This design was run with a modified .lib file in place of the original IHP SG13G2 PDK's. Gate delays, capacitances and power were changed (see the excerpt below), so these are not the results of the original IHP SG13G2. The PDK's .lef, .gds and wire RC files are unchanged.

## src/rtl/hazard_pkg.sv

```systemverilog
// Shared definitions for the pipeline hazard control unit.
package hazard_pkg;

    // Control-unit FSM: RUN issues normally, MEM_WAIT holds the pipe for data memory.
    typedef enum logic {
        RUN      = 1'b0,
        MEM_WAIT = 1'b1
    } state_t;

    // Register $0 is hard-wired to zero and never creates a dependency.
    localparam logic [4:0] REG_ZERO = 5'd0;

    // Default number of memory-wait cycles before the timeout flag sets.
    localparam int DEF_TIMEOUT_CYCLES = 256;

endpackage

```

## src/rtl/sat_counter.sv

```systemverilog
// Saturating up-counter with synchronous clear; sticks at all-ones.
module sat_counter #(
    parameter int WIDTH = 8
) (
    input  logic             clk_i,
    input  logic             rst_i,
    input  logic             inc_i,
    input  logic             clr_i,
    output logic [WIDTH-1:0] cnt_o
);

    localparam logic [WIDTH-1:0] ONE = {{(WIDTH-1){1'b0}}, 1'b1};
    localparam logic [WIDTH-1:0] MAX = {WIDTH{1'b1}};

    logic [WIDTH-1:0] r_cnt;

    // Clear wins over increment; increment stops once the counter is full.
    always_ff @(posedge clk_i or posedge rst_i) begin
        if (rst_i) begin
            r_cnt <= '0;
        end else if (clr_i) begin
            r_cnt <= '0;
        end else if (inc_i && (r_cnt != MAX)) begin
            r_cnt <= r_cnt + ONE;
        end
    end

    assign cnt_o = r_cnt;

endmodule

```

## src/rtl/hazard_control_unit.sv

```systemverilog
// Stall/flush control for the 5-stage MIPS pipeline: load-use, ID-stage
// branch operand, and multi-cycle data-memory hazards.
//
// Handshake: a data-memory access is in flight while dmem_req_i=1; it
// completes in the cycle dmem_ready_i=1. While in MEM_WAIT the access is
// assumed to be held, so dmem_ready_i alone releases the freeze. In RUN,
// dmem_ready_i without dmem_req_i has no effect.
module hazard_control_unit
    import hazard_pkg::*;
#(
    parameter int TIMEOUT_CYCLES = DEF_TIMEOUT_CYCLES,
    parameter int STALL_CNT_W    = 32
) (
    input  logic                   clk_i,
    input  logic                   rst_i,
    input  logic [4:0]             IF_ID_RS_i,
    input  logic [4:0]             IF_ID_RT_i,
    input  logic                   ID_branch_i,
    input  logic                   branch_taken_i,
    input  logic                   ID_EX_MemRead_i,
    input  logic                   ID_EX_RegWrite_i,
    input  logic [4:0]             ID_EX_RD_i,
    input  logic                   EX_MEM_MemRead_i,
    input  logic [4:0]             EX_MEM_RD_i,
    input  logic                   dmem_req_i,
    input  logic                   dmem_ready_i,
    output logic                   PC_write_o,
    output logic                   IF_ID_write_o,
    output logic                   IF_ID_flush_o,
    output logic                   ID_EX_flush_o,
    output logic                   pipe_hold_o,
    output logic                   MEM_WB_flush_o,
    output logic [STALL_CNT_W-1:0] stall_cnt_o,
    output logic                   timeout_o,
    output logic                   state_dbg_o
);

    // Wait counter must hold TIMEOUT_CYCLES; keep at least 2 bits for the counter.
    localparam int WAIT_W_RAW = $clog2(TIMEOUT_CYCLES + 1);
    localparam int WAIT_W     = (WAIT_W_RAW < 2) ? 2 : WAIT_W_RAW;
    // Timeout fires on the edge where the wait count reaches TIMEOUT_CYCLES.
    localparam logic [WAIT_W-1:0] WAIT_LAST = WAIT_W'(TIMEOUT_CYCLES - 1);

    state_t            r_state;
    logic              r_timeout;
    logic [WAIT_W-1:0] w_wait_cnt;

    logic w_lu_haz;
    logic w_br_ex;
    logic w_br_mem;
    logic w_id_stall;
    logic w_mem_stall;
    logic w_frozen;
    logic w_stall_inc;

    // Load in EX feeding the instruction in ID: one bubble needed.
    assign w_lu_haz = ID_EX_MemRead_i && (ID_EX_RD_i != REG_ZERO) &&
                      ((ID_EX_RD_i == IF_ID_RS_i) || (ID_EX_RD_i == IF_ID_RT_i));

    // Branch compares in ID, so any in-flight EX result it reads is not ready yet.
    assign w_br_ex = ID_branch_i && ID_EX_RegWrite_i && (ID_EX_RD_i != REG_ZERO) &&
                     ((ID_EX_RD_i == IF_ID_RS_i) || (ID_EX_RD_i == IF_ID_RT_i));

    // A load in MEM is still not forwardable into the ID comparator.
    assign w_br_mem = ID_branch_i && EX_MEM_MemRead_i && (EX_MEM_RD_i != REG_ZERO) &&
                      ((EX_MEM_RD_i == IF_ID_RS_i) || (EX_MEM_RD_i == IF_ID_RT_i));

    assign w_id_stall  = w_lu_haz || w_br_ex || w_br_mem;
    assign w_mem_stall = dmem_req_i && !dmem_ready_i;

    // The whole pipe is frozen on a new unfinished access or an ongoing wait.
    assign w_frozen = (r_state == MEM_WAIT) ? !dmem_ready_i : w_mem_stall;

    // Same-cycle control outputs; memory freeze beats ID stall beats branch flush.
    always_comb begin
        PC_write_o     = 1'b1;
        IF_ID_write_o  = 1'b1;
        IF_ID_flush_o  = ID_branch_i && branch_taken_i;
        ID_EX_flush_o  = 1'b0;
        pipe_hold_o    = 1'b0;
        MEM_WB_flush_o = 1'b0;
        if (rst_i) begin
            PC_write_o     = 1'b0;
            IF_ID_write_o  = 1'b0;
            IF_ID_flush_o  = 1'b1;
            ID_EX_flush_o  = 1'b1;
            MEM_WB_flush_o = 1'b1;
        end else if (w_frozen) begin
            PC_write_o     = 1'b0;
            IF_ID_write_o  = 1'b0;
            IF_ID_flush_o  = 1'b0;
            pipe_hold_o    = 1'b1;
            MEM_WB_flush_o = 1'b1;
        end else if (w_id_stall) begin
            PC_write_o     = 1'b0;
            IF_ID_write_o  = 1'b0;
            IF_ID_flush_o  = 1'b0;
            ID_EX_flush_o  = 1'b1;
        end
    end

    // FSM and sticky timeout: stay in MEM_WAIT while frozen, latch timeout at the limit.
    always_ff @(posedge clk_i or posedge rst_i) begin
        if (rst_i) begin
            r_state   <= RUN;
            r_timeout <= 1'b0;
        end else begin
            r_state <= w_frozen ? MEM_WAIT : RUN;
            if (w_frozen && (w_wait_cnt == WAIT_LAST)) begin
                r_timeout <= 1'b1;
            end
        end
    end

    // Counts frozen cycles; clears whenever the pipe is released.
    sat_counter #(
        .WIDTH (WAIT_W)
    ) u_wait_cnt (
        .clk_i (clk_i),
        .rst_i (rst_i),
        .inc_i (w_frozen),
        .clr_i (!w_frozen),
        .cnt_o (w_wait_cnt)
    );

    assign w_stall_inc = !PC_write_o && !rst_i;

    // Counts every cycle the PC is held, for performance monitoring.
    sat_counter #(
        .WIDTH (STALL_CNT_W)
    ) u_stall_cnt (
        .clk_i (clk_i),
        .rst_i (rst_i),
        .inc_i (w_stall_inc),
        .clr_i (1'b0),
        .cnt_o (stall_cnt_o)
    );

    assign timeout_o   = r_timeout;
    assign state_dbg_o = (r_state == MEM_WAIT);

endmodule
```

## config.mk

```make
export PLATFORM = ihp-sg13g2
export DESIGN_NAME = hazard_control_unit
export DESIGN_NICKNAME = d
export VERILOG_FILES = /design/src/rtl/hazard_pkg.sv /design/src/rtl/sat_counter.sv /design/src/rtl/hazard_control_unit.sv
export SDC_FILE = /design/constraint.sdc
export NUM_CORES = 1
export LEC_CHECK = 0
export BUFFER_PORTS_ARGS = -buffer_cell sg13g2_buf_2
export CAP_MARGIN = 20
export CORE_ASPECT_RATIO = 1.4
export CORE_MARGIN = 30
export CORE_UTILIZATION = 30
export DETAILED_ROUTE_END_ITERATION = 8
export LIB_FILES = /design/modified/sg13g2_stdcell_typ_1p20V_25C.lib
export PLACE_DENSITY_LB_ADDON = 0.15
export SYNTH_ARGS = -nofsm -noshare
export SYNTH_HDL_FRONTEND = slang
export SYNTH_SLANG_ARGS = --single-unit
```

## constraint.sdc

```tcl
create_clock -name clk_i -period 2.7 [get_ports clk_i]
set_input_delay 0.405 -clock clk_i [delete_from_list [all_inputs] [get_ports clk_i]]
set_output_delay 0.405 -clock clk_i [all_outputs]
set_load 0.01 [all_outputs]
```

## ihp-sg13g2_excerpts/config.mk

```make
# Excerpt of ihp-sg13g2/config.mk
# The design's config.mk overrides what is set with ?=.
export DONT_USE_CELLS += \
sg13g2_lgcp_1 \
sg13g2_sighold \
sg13g2_slgcp_1 \
sg13g2_dfrbp_2
export CORE_MARGIN ?= 17.5
export PLACE_DENSITY ?= 0.65
export MIN_ROUTING_LAYER    ?= Metal2
export MAX_ROUTING_LAYER    ?= Metal5
```

## ihp-sg13g2_excerpts/tech.lef

```lef
# Excerpt of ihp-sg13g2/lef/sg13g2_tech.lef
LAYER Metal1
  TYPE ROUTING ;
  DIRECTION HORIZONTAL ;
  PITCH 0.42 ;
  WIDTH 0.16 ;
END Metal1
LAYER Metal2
  TYPE ROUTING ;
  DIRECTION VERTICAL ;
  PITCH 0.48 ;
  WIDTH 0.20 ;
END Metal2
LAYER Metal3
  TYPE ROUTING ;
  DIRECTION HORIZONTAL ;
  PITCH 0.42 ;
  WIDTH 0.20 ;
END Metal3
LAYER Metal4
  TYPE ROUTING ;
  DIRECTION VERTICAL ;
  PITCH 0.48 ;
  WIDTH 0.20 ;
END Metal4
LAYER Metal5
  TYPE ROUTING ;
  DIRECTION HORIZONTAL ;
  PITCH 0.42 ;
  WIDTH 0.20 ;
END Metal5
# Excerpt of ihp-sg13g2/lef/sg13g2_stdcell.lef
SITE CoreSite
  CLASS CORE ;
  SIZE 0.48 BY 3.78 ;
END CoreSite
```

## ihp-sg13g2_excerpts/setRC.tcl

```tcl
# Excerpt of ihp-sg13g2/setRC.tcl
# kohm/um and pF/um, for estimates until the routed wires are extracted.
set_layer_rc -layer Metal2 -resistance 2.53519E-03 -capacitance 1.69121E-04
set_layer_rc -layer Metal3 -resistance 1.54329E-03 -capacitance 1.82832E-04
set_layer_rc -layer Metal4 -resistance 6.31424E-04 -capacitance 1.66454E-04
set_layer_rc -layer Metal5 -resistance 6.84051E-04 -capacitance 8.57431E-05
set_wire_rc -signal -resistance 2.07259E-03 -capacitance 1.73072E-04
set_wire_rc -clock -resistance 2.48603E-03 -capacitance 1.44812E-04
```

## ihp-sg13g2_excerpts/modified/cells.lib

```liberty
/* modified .lib (not the original values) */
/* An excerpt, not the whole library; the values are the modified ones that the flow read. Cells:
   for some kinds of gate, the type with the most total area after synthesis of run 1. Some cells of
   the worst setup path after synthesis of run 1 are included. Delay tables are given for some arcs
   of that path, cut to the rows and columns near its slews and loads. Further tables are examples,
   with their first few index points only. Everything else is left out. */
/* /design/modified/sg13g2_stdcell_typ_1p20V_25C.lib (modified) */
library (sg13g2_stdcell_typ_1p20V_25C) {
  delay_model : table_lookup;
  capacitive_load_unit (1,pf);
  leakage_power_unit : "1pW";
  time_unit : "1ns";
  voltage_unit : "1V";
  input_threshold_pct_fall : 50;
  input_threshold_pct_rise : 50;
  nom_voltage : 1.2;
  output_threshold_pct_fall : 50;
  output_threshold_pct_rise : 50;
  slew_lower_threshold_pct_fall : 20;
  slew_lower_threshold_pct_rise : 20;
  slew_upper_threshold_pct_fall : 80;
  slew_upper_threshold_pct_rise : 80;
  power_lut_template (POWER_7x7ds1) {
    variable_1 : input_transition_time;
    variable_2 : total_output_net_capacitance;
  }
  lu_table_template (TIMING_DELAY_7x7ds1) {
    variable_1 : input_net_transition;
    variable_2 : total_output_net_capacitance;
  }
  power_lut_template (passive_POWER_7x1ds1) {
    variable_1 : input_transition_time;
  }
  cell (sg13g2_a21oi_1) {
    area : 9.072;
    cell_leakage_power : 146.531;
    pin (Y) {
      direction : "output";
      function : "!((A1*A2)+B1)";
      max_capacitance : 0.3;
      timing () {
        related_pin : "A1";
        timing_sense : negative_unate;
        timing_type : combinational;
        cell_rise (TIMING_DELAY_7x7ds1) {
          index_1 ("0.0186, 0.0966");
          index_2 ("0.001, 0.0234");
          values ( \
            "0.0422192, 0.160833", \
            "0.065383, 0.190046" \
          );
        }
      }
    }
    pin (A1) {
      direction : "input";
      capacitance : 0.00355643;
      rise_capacitance : 0.00352339;
      fall_capacitance : 0.00358947;
    }
    pin (A2) {
      direction : "input";
      capacitance : 0.0035984;
      rise_capacitance : 0.00365307;
      fall_capacitance : 0.00354373;
    }
    pin (B1) {
      direction : "input";
      capacitance : 0.00339638;
      rise_capacitance : 0.00347958;
      fall_capacitance : 0.00331319;
    }
  }
  cell (sg13g2_and2_1) {
    area : 9.072;
    cell_leakage_power : 189.902;
    pin (X) {
      direction : "output";
      function : "(A*B)";
      max_capacitance : 0.3;
      timing () {
        related_pin : "A";
        timing_sense : positive_unate;
        timing_type : combinational;
        cell_rise (TIMING_DELAY_7x7ds1) {
          index_1 ("0.0186, 0.0966, 0.174");
          index_2 ("0.001, 0.0234, 0.039");
          values ( \
            "0.0483972, 0.0986099, 0.130513", \
            "0.0718957, 0.122819, 0.154667", \
            "0.087316, 0.138842, 0.170855" \
          );
        }
      }
    }
    pin (A) {
      direction : "input";
      capacitance : 0.00302565;
      rise_capacitance : 0.0030278;
      fall_capacitance : 0.00302348;
    }
    pin (B) {
      direction : "input";
      capacitance : 0.00301798;
      rise_capacitance : 0.0030815;
      fall_capacitance : 0.00295446;
    }
  }
  cell (sg13g2_buf_2) {
    area : 9.072;
    cell_leakage_power : 141.605;
    pin (X) {
      direction : "output";
      function : "A";
      max_capacitance : 0.6;
      timing () {
        related_pin : "A";
        timing_sense : positive_unate;
        timing_type : combinational;
        cell_rise (TIMING_DELAY_7x7ds1) {
          index_1 ("0.0186, 0.0966, 0.174");
          index_2 ("0.001, 0.0468, 0.078");
          values ( \
            "0.0370051, 0.0832933, 0.112178", \
            "0.0617155, 0.108717, 0.13757", \
            "0.0777038, 0.125683, 0.154581" \
          );
        }
      }
    }
    pin (A) {
      direction : "input";
      capacitance : 0.00303834;
      rise_capacitance : 0.00308908;
      fall_capacitance : 0.0029876;
    }
  }
  cell (sg13g2_dfrbpq_1) {
    area : 48.9888;
    cell_leakage_power : 495.201;
    pin (Q) {
      direction : "output";
      function : "IQ";
      max_capacitance : 0.3;
      timing () {
        related_pin : "CLK";
        timing_sense : non_unate;
        timing_type : rising_edge;
        cell_rise (TIMING_DELAY_7x7ds1) {
          index_1 ("0.0186, 0.0966");
          index_2 ("0.001, 0.0234, 0.039");
          values ( \
            "0.131302, 0.186107, 0.222492", \
            "0.162862, 0.21815, 0.254633" \
          );
        }
      }
    }
    pin (CLK) {
      direction : "input";
      capacitance : 0.0034621;
      rise_capacitance : 0.00371169;
      fall_capacitance : 0.00317091;
      internal_power () {
        rise_power (passive_POWER_7x1ds1) {
          index_1 ("0.0186, 0.0966, 0.174");
          values ( \
            "0.0210994, 0.0203616, 0.020412" \
          );
        }
      }
    }
    pin (D) {
      direction : "input";
      capacitance : 0.00177452;
      rise_capacitance : 0.00176191;
      fall_capacitance : 0.00178715;
    }
    pin (RESET_B) {
      direction : "input";
      capacitance : 0.00635832;
      rise_capacitance : 0.00637074;
      fall_capacitance : 0.00634798;
    }
    ff (IQ,IQN) {
      clear : "RESET_B'";
      clocked_on : "CLK";
      next_state : "D";
    }
  }
  cell (sg13g2_inv_1) {
    area : 5.4432;
    cell_leakage_power : 49.7725;
    pin (Y) {
      direction : "output";
      function : "!(A)";
      max_capacitance : 0.3;
      timing () {
        related_pin : "A";
        timing_sense : negative_unate;
        timing_type : combinational;
        cell_rise (TIMING_DELAY_7x7ds1) {
          index_1 ("0.0186, 0.0966");
          index_2 ("0.18, 0.3");
          values ( \
            "0.331631, 0.543675", \
            "0.360671, 0.572295" \
          );
        }
      }
    }
    pin (A) {
      direction : "input";
      capacitance : 0.00289612;
      rise_capacitance : 0.00294839;
      fall_capacitance : 0.00284387;
    }
  }
  cell (sg13g2_mux2_1) {
    area : 18.144;
    cell_leakage_power : 199.535;
    pin (X) {
      direction : "output";
      function : "(!S*A0)+(S*A1)";
      max_capacitance : 0.3;
      timing () {
        related_pin : "A0";
        timing_sense : positive_unate;
        timing_type : combinational;
        cell_rise (TIMING_DELAY_7x7ds1) {
          index_1 ("0.0186, 0.0966, 0.174");
          index_2 ("0.001, 0.0234, 0.039");
          values ( \
            "0.0590995, 0.111927, 0.145133", \
            "0.0856657, 0.138743, 0.172021", \
            "0.103744, 0.157489, 0.190874" \
          );
        }
      }
    }
    pin (A0) {
      direction : "input";
      capacitance : 0.00358691;
      rise_capacitance : 0.00364168;
      fall_capacitance : 0.00353212;
    }
    pin (A1) {
      direction : "input";
      capacitance : 0.00372115;
      rise_capacitance : 0.0037757;
      fall_capacitance : 0.00366659;
    }
    pin (S) {
      direction : "input";
      capacitance : 0.0065149;
      rise_capacitance : 0.0065746;
      fall_capacitance : 0.0064552;
    }
  }
  cell (sg13g2_nand2_1) {
    area : 7.2576;
    pin (Y) {
      direction : "output";
      function : "!(A*B)";
      max_capacitance : 0.3;
      timing () {
        related_pin : "A";
        timing_sense : negative_unate;
        timing_type : combinational;
        cell_fall (TIMING_DELAY_7x7ds1) {
          index_1 ("0.3294, 0.6408, 1.263, 2.5074");
          index_2 ("0.001, 0.0234");
          values ( \
            "0.0700006, 0.21601", \
            "0.0909199, 0.285369", \
            "0.120056, 0.385017", \
            "0.160926, 0.518596" \
          );
        }
      }
    }
    pin (A) {
      direction : "input";
      capacitance : 0.00409802;
      rise_capacitance : 0.00415725;
      fall_capacitance : 0.00403879;
    }
    pin (B) {
      direction : "input";
      capacitance : 0.00422893;
      rise_capacitance : 0.00439636;
      fall_capacitance : 0.00406148;
    }
  }
  cell (sg13g2_nand3_1) {
    area : 9.072;
    cell_leakage_power : 106.365;
    pin (Y) {
      direction : "output";
      function : "!(A*B*C)";
      max_capacitance : 0.3;
      internal_power () {
        related_pin : "C";
        rise_power (POWER_7x7ds1) {
          index_1 ("0.0186, 0.0966");
          index_2 ("0.001, 0.0234, 0.039");
          values ( \
            "0.00384181, 0.00386128, 0.00379657", \
            "0.003495, 0.00368699, 0.00367752" \
          );
        }
      }
    }
    pin (A) {
      direction : "input";
      capacitance : 0.00408927;
      rise_capacitance : 0.00414035;
      fall_capacitance : 0.0040382;
    }
    pin (B) {
      direction : "input";
      capacitance : 0.00427348;
      rise_capacitance : 0.00442317;
      fall_capacitance : 0.00412378;
    }
    pin (C) {
      direction : "input";
      capacitance : 0.00423042;
      rise_capacitance : 0.00440236;
      fall_capacitance : 0.00405849;
    }
  }
  cell (sg13g2_nor4_1) {
    area : 10.8864;
    cell_leakage_power : 134.678;
    pin (Y) {
      direction : "output";
      function : "!(A+B+C+D)";
      max_capacitance : 0.3;
      timing () {
        related_pin : "A";
        timing_sense : negative_unate;
        timing_type : combinational;
        cell_rise (TIMING_DELAY_7x7ds1) {
          index_1 ("0.0186, 0.0966, 0.174");
          index_2 ("0.001, 0.0234");
          values ( \
            "0.105442, 0.348168", \
            "0.128457, 0.371892", \
            "0.143791, 0.389464" \
          );
        }
      }
    }
    pin (A) {
      direction : "input";
      capacitance : 0.00280754;
      rise_capacitance : 0.00277526;
      fall_capacitance : 0.00283982;
    }
    pin (B) {
      direction : "input";
      capacitance : 0.00282282;
      rise_capacitance : 0.00281424;
      fall_capacitance : 0.00283139;
    }
    pin (C) {
      direction : "input";
      capacitance : 0.00279399;
      rise_capacitance : 0.002807;
      fall_capacitance : 0.00278097;
    }
    pin (D) {
      direction : "input";
      capacitance : 0.00266263;
      rise_capacitance : 0.00274899;
      fall_capacitance : 0.00257629;
    }
  }
  cell (sg13g2_o21ai_1) {
    area : 9.072;
    cell_leakage_power : 97.5128;
    pin (Y) {
      direction : "output";
      function : "!((A1+A2)*B1)";
      max_capacitance : 0.3;
      timing () {
        related_pin : "A1";
        timing_sense : negative_unate;
        timing_type : combinational;
        cell_rise (TIMING_DELAY_7x7ds1) {
          index_1 ("0.0186, 0.0966");
          index_2 ("0.001, 0.0234");
          values ( \
            "0.046789, 0.156539", \
            "0.0667438, 0.179222" \
          );
        }
      }
    }
    pin (A1) {
      direction : "input";
      capacitance : 0.00313554;
      rise_capacitance : 0.00322169;
      fall_capacitance : 0.0030494;
    }
    pin (A2) {
      direction : "input";
      capacitance : 0.00310676;
      rise_capacitance : 0.00328061;
      fall_capacitance : 0.0029329;
    }
    pin (B1) {
      direction : "input";
      capacitance : 0.00298496;
      rise_capacitance : 0.00306865;
      fall_capacitance : 0.00290127;
    }
  }
  cell (sg13g2_or2_1) {
    area : 9.072;
    cell_leakage_power : 159.704;
    pin (X) {
      direction : "output";
      function : "(A+B)";
      max_capacitance : 0.3;
      timing () {
        related_pin : "A";
        timing_sense : positive_unate;
        timing_type : combinational;
        cell_rise (TIMING_DELAY_7x7ds1) {
          index_1 ("0.0186, 0.0966");
          index_2 ("0.001, 0.0234, 0.039");
          values ( \
            "0.035511, 0.0770748, 0.104438", \
            "0.0589242, 0.100818, 0.128214" \
          );
        }
      }
    }
    pin (A) {
      direction : "input";
      capacitance : 0.00266625;
      rise_capacitance : 0.00265604;
      fall_capacitance : 0.00267645;
    }
    pin (B) {
      direction : "input";
      capacitance : 0.00248089;
      rise_capacitance : 0.00253688;
      fall_capacitance : 0.00242489;
    }
  }
  cell (sg13g2_xnor2_1) {
    area : 14.5152;
    cell_leakage_power : 276.569;
    pin (Y) {
      direction : "output";
      function : "!(A^B)";
      max_capacitance : 0.3;
      timing () {
        related_pin : "A";
        timing_sense : non_unate;
        timing_type : combinational;
        cell_rise (TIMING_DELAY_7x7ds1) {
          index_1 ("0.0186, 0.0966");
          index_2 ("0.001, 0.0234, 0.039");
          values ( \
            "0.0505884, 0.173366, 0.257003", \
            "0.0762022, 0.203282, 0.287257" \
          );
        }
      }
      internal_power () {
        related_pin : "B";
        rise_power (POWER_7x7ds1) {
          index_1 ("0.0186, 0.0966, 0.174");
          index_2 ("0.001, 0.0234, 0.039");
          values ( \
            "0.0105002, 0.0104565, 0.0102183", \
            "0.0100551, 0.0102632, 0.0102126", \
            "0.0100624, 0.0102816, 0.010209" \
          );
        }
      }
    }
    pin (A) {
      direction : "input";
      capacitance : 0.00781429;
      rise_capacitance : 0.00786042;
      fall_capacitance : 0.00776815;
    }
    pin (B) {
      direction : "input";
      capacitance : 0.00707275;
      rise_capacitance : 0.00710236;
      fall_capacitance : 0.00704314;
    }
  }
}
```

# results with the modified .lib
# ---- Word level (Yosys, flattened, before mapping)
# Index checks and enable logic that the tools add are counted.
dict set report totals {
  reg_bits 43
  in_bits 29
  out_inout_bits 40
  word_cells 52
}
dict set report op_classes {
  addsub 2
  n_eq_ne 8
  mux 15
  n_reduce_logical 23
}
# operator count
set ops {}
lappend ops {{32-bit by 1-bit adder with 32-bit output (second input constant)} 1}
lappend ops {{32-bit inequality test (second input constant)} 1}
lappend ops {{5-bit equality test} 4}
lappend ops {{9-bit 2-to-1 mux} 2}
lappend ops {{1-bit logical AND} 14}
lappend ops {{1-bit 2-to-1 mux} 13}
lappend ops {{5-bit nonzero test} 2}
lappend ops {{9-bit by 1-bit adder with 9-bit output (second input constant)} 1}
lappend ops {{9-bit by 8-bit equality test with 1-bit output (second input constant)} 1}
lappend ops {{9-bit inequality test (second input constant)} 1}
lappend ops {{1-bit logical OR} 4}
lappend ops {{1-bit zero test} 3}
lappend ops {{2-bit inequality test (second input constant)} 1}

# ---- Logic depth before layout (Yosys ltp)
# Gate-level depths: netlist of run 1.
dict set report depth {
  word_depth 11
  mapped_depth 9
  depth_no_buf 7
}

# ---- Hierarchy
# From an unflattened synthesis of run 1, not the netlist that was laid out.
dict set report hier_totals {
  cells_unflattened 315
  hier_area_um2 4820.9
}
# mod instances cells_per_inst area_each_um2 seq_area_each_um2
set by_module_without_submodules {}
lappend by_module_without_submodules {{sat_counter at u_stall_cnt} 1 204 3253.2 1567.6}
lappend by_module_without_submodules {{sat_counter at u_wait_cnt} 1 52 851.0 440.9}
lappend by_module_without_submodules {hazard_control_unit 1 59 716.7 98.0}

# ---- Worst setup path after synthesis of run 1
# No wires, ideal clock.
dict set report synth_timing {
  kind {input port to output port}
  from {input rst_i}
  to {output MEM_WB_flush_o}
  arrival_ns 1.120
  path_slack_ns 1.175
  cell_stages 2
  path_cell_list {inv_1 -> nand2_1}
}
dict set report synth_via {
  elab_chain_len 1
}
# element line_no
set synth_rtl {}
lappend synth_rtl {{from (decl)} hazard_control_unit.sv:15} ;# input logic rst_i,
lappend synth_rtl {{1-bit 2-to-1 mux} hazard_control_unit.sv:82} ;# if (rst_i) begin
lappend synth_rtl {{to (decl)} hazard_control_unit.sv:32} ;# output logic MEM_WB_flush_o,
# No other way between the ends.

# ---- Worst setup path after layout of run 1
dict set report layout_timing {
  from {input ID_EX_RD_i[0]}
  to {output IF_ID_write_o}
}
dict set report layout_via {
  elab_chain_len 8
}
# element line_no
set layout_rtl {}
lappend layout_rtl {{from (decl)} hazard_control_unit.sv:22} ;# input logic [4:0] ID_EX_RD_i,
lappend layout_rtl {{5-bit equality test or 5-bit nonzero test (tied branches)} n/a}
lappend layout_rtl {{1-bit logical OR, or another cell as far along} {hazard_control_unit.sv:58, hazard_control_unit.sv:62}}
lappend layout_rtl {{1-bit logical AND (on tied branches)} {hazard_control_unit.sv:57, hazard_control_unit.sv:61}}
lappend layout_rtl {{1-bit logical OR (*) (2 in series)} hazard_control_unit.sv:68} ;# assign w_id_stall = w_lu_haz || w_br_ex || w_br_mem;
lappend layout_rtl {{1-bit 2-to-1 mux (*)} hazard_control_unit.sv:94} ;# end else if (w_id_stall) begin
lappend layout_rtl {{1-bit 2-to-1 mux (*)} hazard_control_unit.sv:88} ;# end else if (w_frozen) begin
lappend layout_rtl {{1-bit 2-to-1 mux (*)} hazard_control_unit.sv:82}
lappend layout_rtl {{to (decl)} hazard_control_unit.sv:28} ;# output logic IF_ID_write_o,
# Every way passes the cells marked *; elsewhere a longest branch is shown, timed or not.

# ---- Cells and area after synthesis of run 1, for the excerpt's cell types
# lib_cell count total_area_um2
set synth_cell_usage {}
lappend synth_cell_usage {dfrbpq_1 43 2106.5}
lappend synth_cell_usage {xnor2_1 41 595.1}
lappend synth_cell_usage {nand3_1 29 263.1}
lappend synth_cell_usage {nand2_1 26 188.7}
lappend synth_cell_usage {nor4_1 9 98.0}
lappend synth_cell_usage {and2_1 9 81.6}
lappend synth_cell_usage {a21oi_1 8 72.6}
lappend synth_cell_usage {o21ai_1 8 72.6}
lappend synth_cell_usage {inv_1 10 54.4}
lappend synth_cell_usage {mux2_1 3 54.4}
lappend synth_cell_usage {buf_2 4 36.3}
lappend synth_cell_usage {or2_1 4 36.3}
lappend synth_cell_usage {{types not in the excerpt (13)} 59 644.1}
lappend synth_cell_usage {{all cells} 253 4303.8}

# ---- Worst setup path after synthesis of run 1, arc by arc
# No wires, ideal clock.
dict set report synth_path_start {
  kind {input port to output port}
  port_arrival_ns 0.4050
}
# lib_cell pins edges in_slew_ns load_pF cell_delay_ns t_out_ns
set synth_path_arcs {}
lappend synth_path_arcs {inv_1 {A -> Y} {fall -> rise} 0.0000 0.2983 0.5338 0.9388}
lappend synth_path_arcs {nand2_1 {A -> Y} {rise -> fall} 0.7710 0.0100 0.1811 1.1199}
dict set report synth_path_end {
  arrival_ns 1.1199
  required_ns 2.2950
  path_slack_ns 1.1751
}

# results with the modified .lib
==> flow_metrics.tcl, run 1 <==
set metrics [dict create \
    critPathCapture "IF_ID_write_o" \
    tns_ns 0 \
    fp-row-count 37 \
    reg2reg_depth 8 \
    design_area_sq_um 5230 \
    setup_viol 0 \
    worst_pin_slew_ns 0.424 \
    cp_slowest_cell "nand3_1" \
    clk_path_buf_depth 2 \
    area_growth_pct 21.5 \
    critPathMaxStageDelay_ns 0.28 \
    r2r_end "u_stall_cnt.cnt_o[14]$_DFFE_PP0P_" \
    clock_latency_ns 0.11 \
    cp_top_family "simple AND/OR/NAND/NOR gates" \
    taps 0 \
    grtUsageTotal 0.0410 \
    finalNetCount 369 \
    drv_fanout 0 \
    crit_path_end_kind "output port" \
    gp_congestion 0.534 \
    grt_pass1_vias 2122 \
    grt_pass1_wl_mm 14.8 \
    htreeDepth 3 \
    vias 1954 \
    path_class "in2out" \
    dp_hpwl_mm 8.05 \
    postRouteAntennaNets 0 \
    powerDensity_nw_per_um2 481 \
    cts.sinks 43 \
    drv_slew 0 \
    hold_violations 0 \
    layout_min_cycle_time_ns 1.67 \
    max_freq_mhz 598 \
    cp.depth 7 \
    power.leakage_nw 533 \
    via_per_inst 5.70 \
    antenna_found_initial 0 \
    root_buffer "buf_8" \
    r2r_setup_slack_ns 1.13 \
    drv_cap 0 \
    cts.clk_slew.worst_paths_ns 0.02 \
    grt_max_degree 9 \
    dr.first_iter.drc_count 66 \
    portBuffers 68 \
    seq_area_frac_synth 0.489 \
    io_pins 69 \
    crit_chain "buf_2 -> nor4_1 -> a21oi_1 -> o21ai_1 -> nand3_1 -> nor2_1 -> buf_2" \
    peakVddDrop_uv 3990 \
    synth_seq_cells 43 \
    timing.final.crit_share 0.619 \
    avgSynthCellArea_sq_um 17.0 \
    antennaDiodeCount 0 \
    synth.distinct_cells 25 \
    cp_max_fo 8 \
    worstHoldPathType "reg2reg" \
    rr_startpoint "u_stall_cnt.cnt_o[11]$_DFFE_PP0P_" \
    fp.dieH_um 202 \
    critPathLaunchType "input port" \
    grt-ovfl-total 0 \
    worst-path-buf-inv 2 \
    numCtsBuffers 9 \
    post_dp_cell_area_sq_um 4970 \
    startpoint "ID_EX_RD_i[0]" \
    drive_gt1_frac 0.251 \
    ys_warn_count 1 \
    route.detailed.drc 0 \
    skew_ns 0.00146 \
    start_util 0.305 \
    hold_buffers 0 \
    worst-endpoint-required_ns 2.30 \
    wl_per_cell_um 28.2 \
    routed_wl_mm 9.69 \
    cp.arrival_ns 1.27 \
    slew_headroom 0.831 \
    cts_tree "done" \
    rsz0062_at_grt "no" \
    firstDrtPassIters 4 \
    crit_path_frequent_cell "buf_2" \
    cts_setup_buffers 0 \
    syn_area_sq_um 4300 \
    ys.flop_type "dfrbpq_1" \
    syn_inst 253 \
    die-width_um 161 \
    dieArea_sq_um 32500 \
    cts-resized-gates 0 \
    status "finished clean" \
    coreArea_sq_um 14100 \
    syn_nets 282 \
]
[per-layer routing]
metal / share of wire / routed length [um] / GRT usage
Metal2: 0.55 / 5360 / 0.103
Metal3: 0.44 / 4260 / 0.0649
Metal4: 0.0067 / 65 / 0
Metal5: 0 / 0 / 0
[cell usage after synthesis, types with 3 or more instances]
library cell	count	share of area
xor2_1	12	0.040
nor2_1	13	0.022
nand2_1	26	0.044
xnor2_1	41	0.14
buf_2	4	0.0084
mux2_1	3	0.013
buf_1	4	0.0067
a21oi_1	8	0.017
inv_1	10	0.013
nor4_1	9	0.023
nand4_1	10	0.025
nor3_1	9	0.019
o21ai_1	8	0.017
dfrbpq_1	43	0.49
and2_1	9	0.019
nand3_1	29	0.061
or2_1	4	0.0084
[final cells by class]
cell class                      count  area [sq um]
Clock buffer                       14           258
Fill cell                         935          8870
Inverter                           10          54.4
Multi-Input combinational cell    192          2080
Sequential cell                    43          2110
Timing Repair Buffer               84           733
[registers in the layout, summed over array words and instances, names as in the netlist]
name / cells
timeout_o: 1
u_stall_cnt.cnt_o: 32
u_wait_cnt.cnt_o: 9
state_dbg_o: 1
[cells by family after synthesis]
logic type / after synthesis / synth area share
AOI/OAI and AO/OA: 16 / 0.0337
xor gates and xnor gates: 53 / 0.179
buffers and inverters: 18 / 0.0278
muxes: 3 / 0.0126
DFF: 43 / 0.489
and+or+nand+nor: 120 / 0.258
[worst register-to-register path, stage delays in order, from the launching register on]
cell,delay [ns]
dfrbpq_1,0.19
nand4_1,0.19
nor4_2,0.17
nand4_1,0.27
nor3_2,0.26
buf_1,0.12
nor4_2,0.10
nand3_1,0.07
xnor2_1,0.09
[metrics by stage]
stage	hold WS, ns	setup WS, ns	std cells	power [mW]	utilization
floorplan	0.242	1.18	253	1.92	-
global placement	0.231	1.00	329	2.02	0.353
detailed placement	0.236	0.994	329	2.02	0.353
CTS	0.241	0.991	343	2.54	0.371
global route	0.253	0.883	343	2.58	0.371
finish	0.237	1.03	343	2.52	0.371
[placed cells by master, fill, tap and decap left out, types with 2 or more instances in the layout]
cell and count:
and2_1 9, and3_1 2, a21oi_1 8, or2_1 4, nor4_2 2, nand4_1 10
buf_1 16, nand3_1 29, nor4_1 9, nor3_1 9, xnor2_1 41, and4_1 2
inv_1 10, mux2_1 3, xor2_1 12, o21ai_1 8, buf_8 9, nor2_1 13
buf_2 73, nand2_1 26, dfrbpq_1 43
[power by group]
| part | total [mW] | switching, mW | internal (mW) |
|---|---|---|---|
| Sequential | 1.82 | 0.0451 | 1.77 |
| Clock | 0.513 | 0.192 | 0.321 |
| Combinational | 0.186 | 0.0908 | 0.0952 |
[worst min path at each step]
stage                             to                  start  depth (start not counted)  slack (ns)
3_3_place_gp   timeout_o$_DFFE_PP0P_  timeout_o$_DFFE_PP0P_                          1        0.23
5_1_grt        timeout_o$_DFFE_PP0P_  timeout_o$_DFFE_PP0P_                          1        0.25
4_1_cts        timeout_o$_DFFE_PP0P_  timeout_o$_DFFE_PP0P_                          1        0.24
6_report       timeout_o$_DFFE_PP0P_  timeout_o$_DFFE_PP0P_                          1        0.24
3_5_place_dp   timeout_o$_DFFE_PP0P_  timeout_o$_DFFE_PP0P_                          1        0.24
2_1_floorplan  timeout_o$_DFFE_PP0P_  timeout_o$_DFFE_PP0P_                          1        0.24
Power figures use the tool's default switching activity.
==> run 2: changes to the inputs <==
clock period = 1.65 ns   (was 2.7 ns; I/O delays follow)
# results with the modified .lib
==> run 2 against run 1 <==
Clock-buffer cell count unchanged; critical path depth up 2; via count down 0.51%.
==> flow_metrics.tcl, run 2 (same netlist as run 1, synthesis figures left out) <==
set metrics [dict create \
    status "finished clean" \
    numCtsBuffers 9 \
    cp.arrival_ns 1.38 \
    max_freq_mhz 727 \
    antennaDiodeCount 0 \
    swShare 0.128 \
    vias 1944 \
    power_frac_clock 0.202 \
    taps 0 \
    p_seq_frac 0.724 \
    tns_ns 0 \
    die-width_um 161 \
    finalNetCount 373 \
    cts-resized-gates 0 \
    worst-endpoint-required_ns 1.66 \
    worst_pin_slew_ns 0.405 \
    rsz0062_at_grt "no" \
    htreeDepth 3 \
    dp_cells 333 \
    powerDensity_nw_per_um2 781 \
    fp-row-count 37 \
    dr.first_iter.drc_count 98 \
    hold_buffers 0 \
    grt_pass1_wl_mm 14.6 \
    via_per_inst 5.60 \
    gp_congestion 0.534 \
    post_dp_cell_area_sq_um 5010 \
    root_buffer "buf_8" \
    slew_headroom 0.838 \
    instances_no_fill 347 \
    clock_latency_ns 0.11 \
    clk_path_buf_depth 2 \
    worstHoldPathType "reg2reg" \
    p_total_mw 4.11 \
    timing.final.crit_share 0.834 \
    fp.dieH_um 202 \
    coreArea_sq_um 14100 \
    route.detailed.drc 0 \
    drive_gt1_frac 0.256 \
    portBuffers 68 \
    drv_slew 0 \
    cts_tree "done" \
    path_class "reg2reg" \
    start_util 0.305 \
    mostFrequentLayoutCell "buf_2" \
    mostFrequentLayoutCells "buf_2, dfrbpq_1, xnor2_1" \
    grt_max_degree 9 \
    io_pins 69 \
    drv_fanout 0 \
    cts.clk_slew.worst_paths_ns 0.02 \
    area_growth_pct 22.3 \
    dp_hpwl_mm 8.07 \
    layout_min_cycle_time_ns 1.38 \
    grt_pass1_vias 2072 \
    dieArea_sq_um 32500 \
    skew_ns 0.00249 \
    firstDrtPassIters 4 \
    cts.sinks 43 \
    drv_cap 0 \
    power_frac_comb 0.074 \
    utilization 0.373 \
    power_switching_mw 0.525 \
    postRouteAntennaNets 0 \
    wl_per_cell_um 27.7 \
    cp_max_fo 8 \
    antenna_found_initial 0 \
    internal_power_mw 3.59 \
    grtUsageTotal 0.0409 \
    largest_reg_flops 32 \
    grt-ovfl-total 0 \
    setup_viol 0 \
    cts_setup_buffers 0 \
    design_area_sq_um 5260 \
    power.leakage_nw 532 \
    routed_wl_mm 9.60 \
    peakVddDrop_uv 16700 \
    critPathLaunchType "flop" \
    hold_violations 0 \
    crit_path_end_kind "flop" \
]
-- run 2: cell count changes in the layout (fill, tap and decap cells not counted) --
cell   change
buf_2      +3
buf_1      +1
-- run 2: routing by layer --
metal / vias to the layer above / wire length, um / GRT usage
Metal3: 10 / 4260 / 0.0637
Metal4: 0 / 37 / 0
Metal2: 852 / 5300 / 0.104
Metal1: 1082 / - / -
Metal5: - / 0 / 0
-- run 2: power groups by stage --
stage | combinational (mW) | sequential (mW) | clock [mW]
floorplan | 0.151 | 2.99 | 0
global placement | 0.314 | 2.99 | 0
detailed placement | 0.314 | 2.99 | 0
CTS | 0.315 | 2.98 | 0.856
global route | 0.337 | 2.98 | 0.893
finish | 0.305 | 2.97 | 0.831
-- run 2: per-stage QoR --
| stage | hold WS [ns] | setup WS [ns] |
|---|---|---|
| 6_report | 0.235 | 0.274 |
| 3_3_place_gp | 0.232 | 0.296 |
| 5_1_grt | 0.249 | 0.157 |
| 2_1_floorplan | 0.242 | 0.325 |
| 4_1_cts | 0.238 | 0.258 |
| 3_5_place_dp | 0.234 | 0.294 |
-- run 2: critical path, stage by stage (launching register included) --
cell and delay, ns:
dfrbpq_1 0.20, nand4_1 0.17, nor4_2 0.21, nand4_1 0.16
nor3_2 0.12, buf_1 0.11, buf_2 0.07, nor4_2 0.07
nand3_1 0.07, xnor2_1 0.08
-- run 2: layout make-up --
class | count | area, sq um
fillers | 933 | 8830
repair buffers | 88 | 767
clock buffers | 14 | 258
inverters | 10 | 54.4
flip-flops and latches | 43 | 2110
multi-input cells | 192 | 2080
-- run 2: final timing paths --
| kind | startpoint | endpoint | slack (ns) | depth (start not counted) |
|---|---|---|---|---|
| min reg2reg | timeout_o$_DFFE_PP0P_ | timeout_o$_DFFE_PP0P_ | 0.24 | 1 |
| min in group asynchronous | rst_i | u_stall_cnt.cnt_o[16]$_DFFE_PP0P_ | 0.42 | 2 |
| min | timeout_o$_DFFE_PP0P_ | timeout_o$_DFFE_PP0P_ | 0.24 | 1 |
| max reg2reg | u_stall_cnt.cnt_o[2]$_DFFE_PP0P_ | u_stall_cnt.cnt_o[10]$_DFFE_PP0P_ | 0.27 | 9 |
| max | u_stall_cnt.cnt_o[2]$_DFFE_PP0P_ | u_stall_cnt.cnt_o[10]$_DFFE_PP0P_ | 0.27 | 9 |
| max in group asynchronous | rst_i | u_wait_cnt.cnt_o[7]$_DFFE_PP0P_ | 0.94 | 4 |
==> run 3: changes to the inputs <==
clock period = 1.1 ns   (was 1.65 ns; I/O delays follow)
# results with the modified .lib
==> run 3 against run 2 <==
The flow now finishes with violations (setup timing); global-route usage up 0.30 points; fmax up 18%; wire length up 6.8%; die area unchanged; combinational power up 110%; power up 55%; sequential share of layout area down 4.1 points; critical path depth up 3; hold slack better by 0.00095 ns; worst setup slack worse by 0.34 ns; sequential power up 49%; cell count up 19%.
==> flow_metrics.tcl, run 3 (same netlist as run 1, synthesis figures left out) <==
set metrics [dict create \
    power_switching_mw 0.852 \
    postRouteAntennaNets 0 \
    max_freq_mhz 855 \
    multiInputGateArea_sq_um 2150 \
    clock_latency_ns 0.11 \
    via_per_inst 5.16 \
    worstHoldStart "dmem_ready_i" \
    hold_violations 0 \
    taps 0 \
    wl_per_cell_um 24.8 \
    fp-row-count 37 \
    clk_path_buf_depth 2 \
    area_growth_pct 37.5 \
    crit_path_end_kind "flop" \
    mostFrequentLayoutCells "buf_2, buf_1, xnor2_1" \
    critPathLaunchType "flop" \
    internal_power_mw 5.51 \
    layout_min_cycle_time_ns 1.17 \
    dp_cells 389 \
    dieArea_sq_um 32500 \
    instances_no_fill 414 \
    portBuffers 68 \
    cp.arrival_ns 1.18 \
    cts.sinks 43 \
    power.leakage_nw 498 \
    regArea_sq_um 2130 \
    root_buffer "buf_8" \
    gp_congestion 0.506 \
    p_total_mw 6.36 \
    slew_headroom 0.905 \
    worst_slack_ns -0.0693 \
    dp_worst_setup_slack_ns -0.115 \
    tns_ns -1.03 \
    powerDensity_nw_per_um2 1070 \
    worst-endpoint-required_ns 1.11 \
    die-width_um 161 \
    vias 2136 \
    route.detailed.drc 0 \
    path_class "reg2reg" \
    p_seq_frac 0.695 \
    drv_fanout 0 \
    dr.first_iter.drc_count 100 \
    htreeDepth 3 \
    cts_tree "done" \
    post_dp_cell_area_sq_um 5480 \
    r2r_setup_slack_ns -0.07 \
    coreArea_sq_um 14100 \
    cts.clk_slew.worst_paths_ns 0.02 \
    rsz0062_at_grt "yes" \
    antennaDiodeCount 0 \
    antenna_found_initial 0 \
    hold_buffers 0 \
    skew_ns 0.00308 \
    fp.dieH_um 202 \
    start_util 0.305 \
    grt_pass1_vias 2360 \
    startpoint "u_stall_cnt.cnt_o[2]$_DFFE_PP0P_" \
    io_pins 69 \
    timing.final.crit_share 1.06 \
    drv_cap 0 \
    grtUsageTotal 0.0439 \
    drv_slew 0 \
    power_frac_comb 0.102 \
    worst_pin_slew_ns 0.237 \
    grt-ovfl-total 0 \
    largest_reg_flops 32 \
    routed_wl_mm 10.3 \
    grt_pass1_wl_mm 15.8 \
    cp_max_fo 7 \
    firstDrtPassIters 4 \
    rr_startpoint "u_stall_cnt.cnt_o[2]$_DFFE_PP0P_" \
    power_frac_clock 0.203 \
    drive_gt1_frac 0.307 \
    swShare 0.134 \
    status "complete, but fails checks" \
    finalNetCount 438 \
    grt_max_degree 9 \
    design_area_sq_um 5920 \
    mostFrequentLayoutCell "buf_2" \
    fill_cells 921 \
    dp_hpwl_mm 8.51 \
    setup_viol 32 \
    peakVddDrop_uv 15200 \
    numCtsBuffers 9 \
    failed_checks "setup timing" \
    worstHoldPathType "in2reg" \
]
==> run 3: changes by cell type in the layout (fill, tap and decap cells not counted), sizes merged <==
cell | previous run | this run
buf | 102 | 169
==> run 3: area by class of cell <==
class / instances / area share
Clock buffer: 16 / 0.0460
Inverter: 10 / 0.00950
Multi-Input combinational cell: 192 / 0.363
Sequential cell: 43 / 0.359
Timing Repair Buffer: 153 / 0.222
==> run 3: critical path, stage by stage (launching register included) <==
cell and delay (ns):
dfrbpq_2 0.15, nand4_1 0.10, buf_2 0.07, nor4_2 0.15
nand4_1 0.11, buf_2 0.07, nor3_2 0.06, buf_2 0.08
buf_1 0.05, nor2_2 0.06, buf_4 0.06, nand2_2 0.02
xnor2_1 0.07
==> run 3: power groups by stage <==
stage	logic [mW]	clock network, mW	registers [mW]
floorplan	0.228	0	4.49
finish	0.651	1.29	4.42
CTS	0.648	1.32	4.40
detailed placement	0.640	0	4.42
global placement	0.636	0	4.42
global route	0.721	1.38	4.42
==> run 3: final timing paths <==
| check | to | cells after the start |
|---|---|---|
| min in group asynchronous | u_stall_cnt.cnt_o[18]$_DFFE_PP0P_ | 4 |
| setup reg to reg | u_stall_cnt.cnt_o[0]$_DFFE_PP0P_ | 12 |
| max in group asynchronous | u_wait_cnt.cnt_o[7]$_DFFE_PP0P_ | 5 |
| hold / removal | state_dbg_o$_DFF_PP0_ | 4 |
| hold reg to reg | timeout_o$_DFFE_PP0P_ | 1 |
| setup / recovery | u_stall_cnt.cnt_o[0]$_DFFE_PP0P_ | 12 |
==> run 3: metrics by stage <==
step                      hold slack [ns]  utilization
final                               0.236        0.420
after global routing                0.248        0.420
after CTS                           0.229        0.415
after detailed placement            0.236        0.388
after global placement              0.233        0.388
after floorplan                     0.242            -
==> run 3: layer usage <==
layer / up-vias / GRT usage / routed length [um]
Metal5: - / 0 / 0
Metal4: 0 / 0 / 183
Metal3: 25 / 0.0618 / 3900
Metal2: 894 / 0.120 / 6170
Metal1: 1217 / - / -
==> run 3: repair_timing <==
item / in CTS / in global routing
setup buffers: 7 / 4
endpoints found under the hold margin: 0 / 0
pin swaps: 29 / 19
resized for setup: 11 / 8
endpoints found under the setup margin: 34 / 34
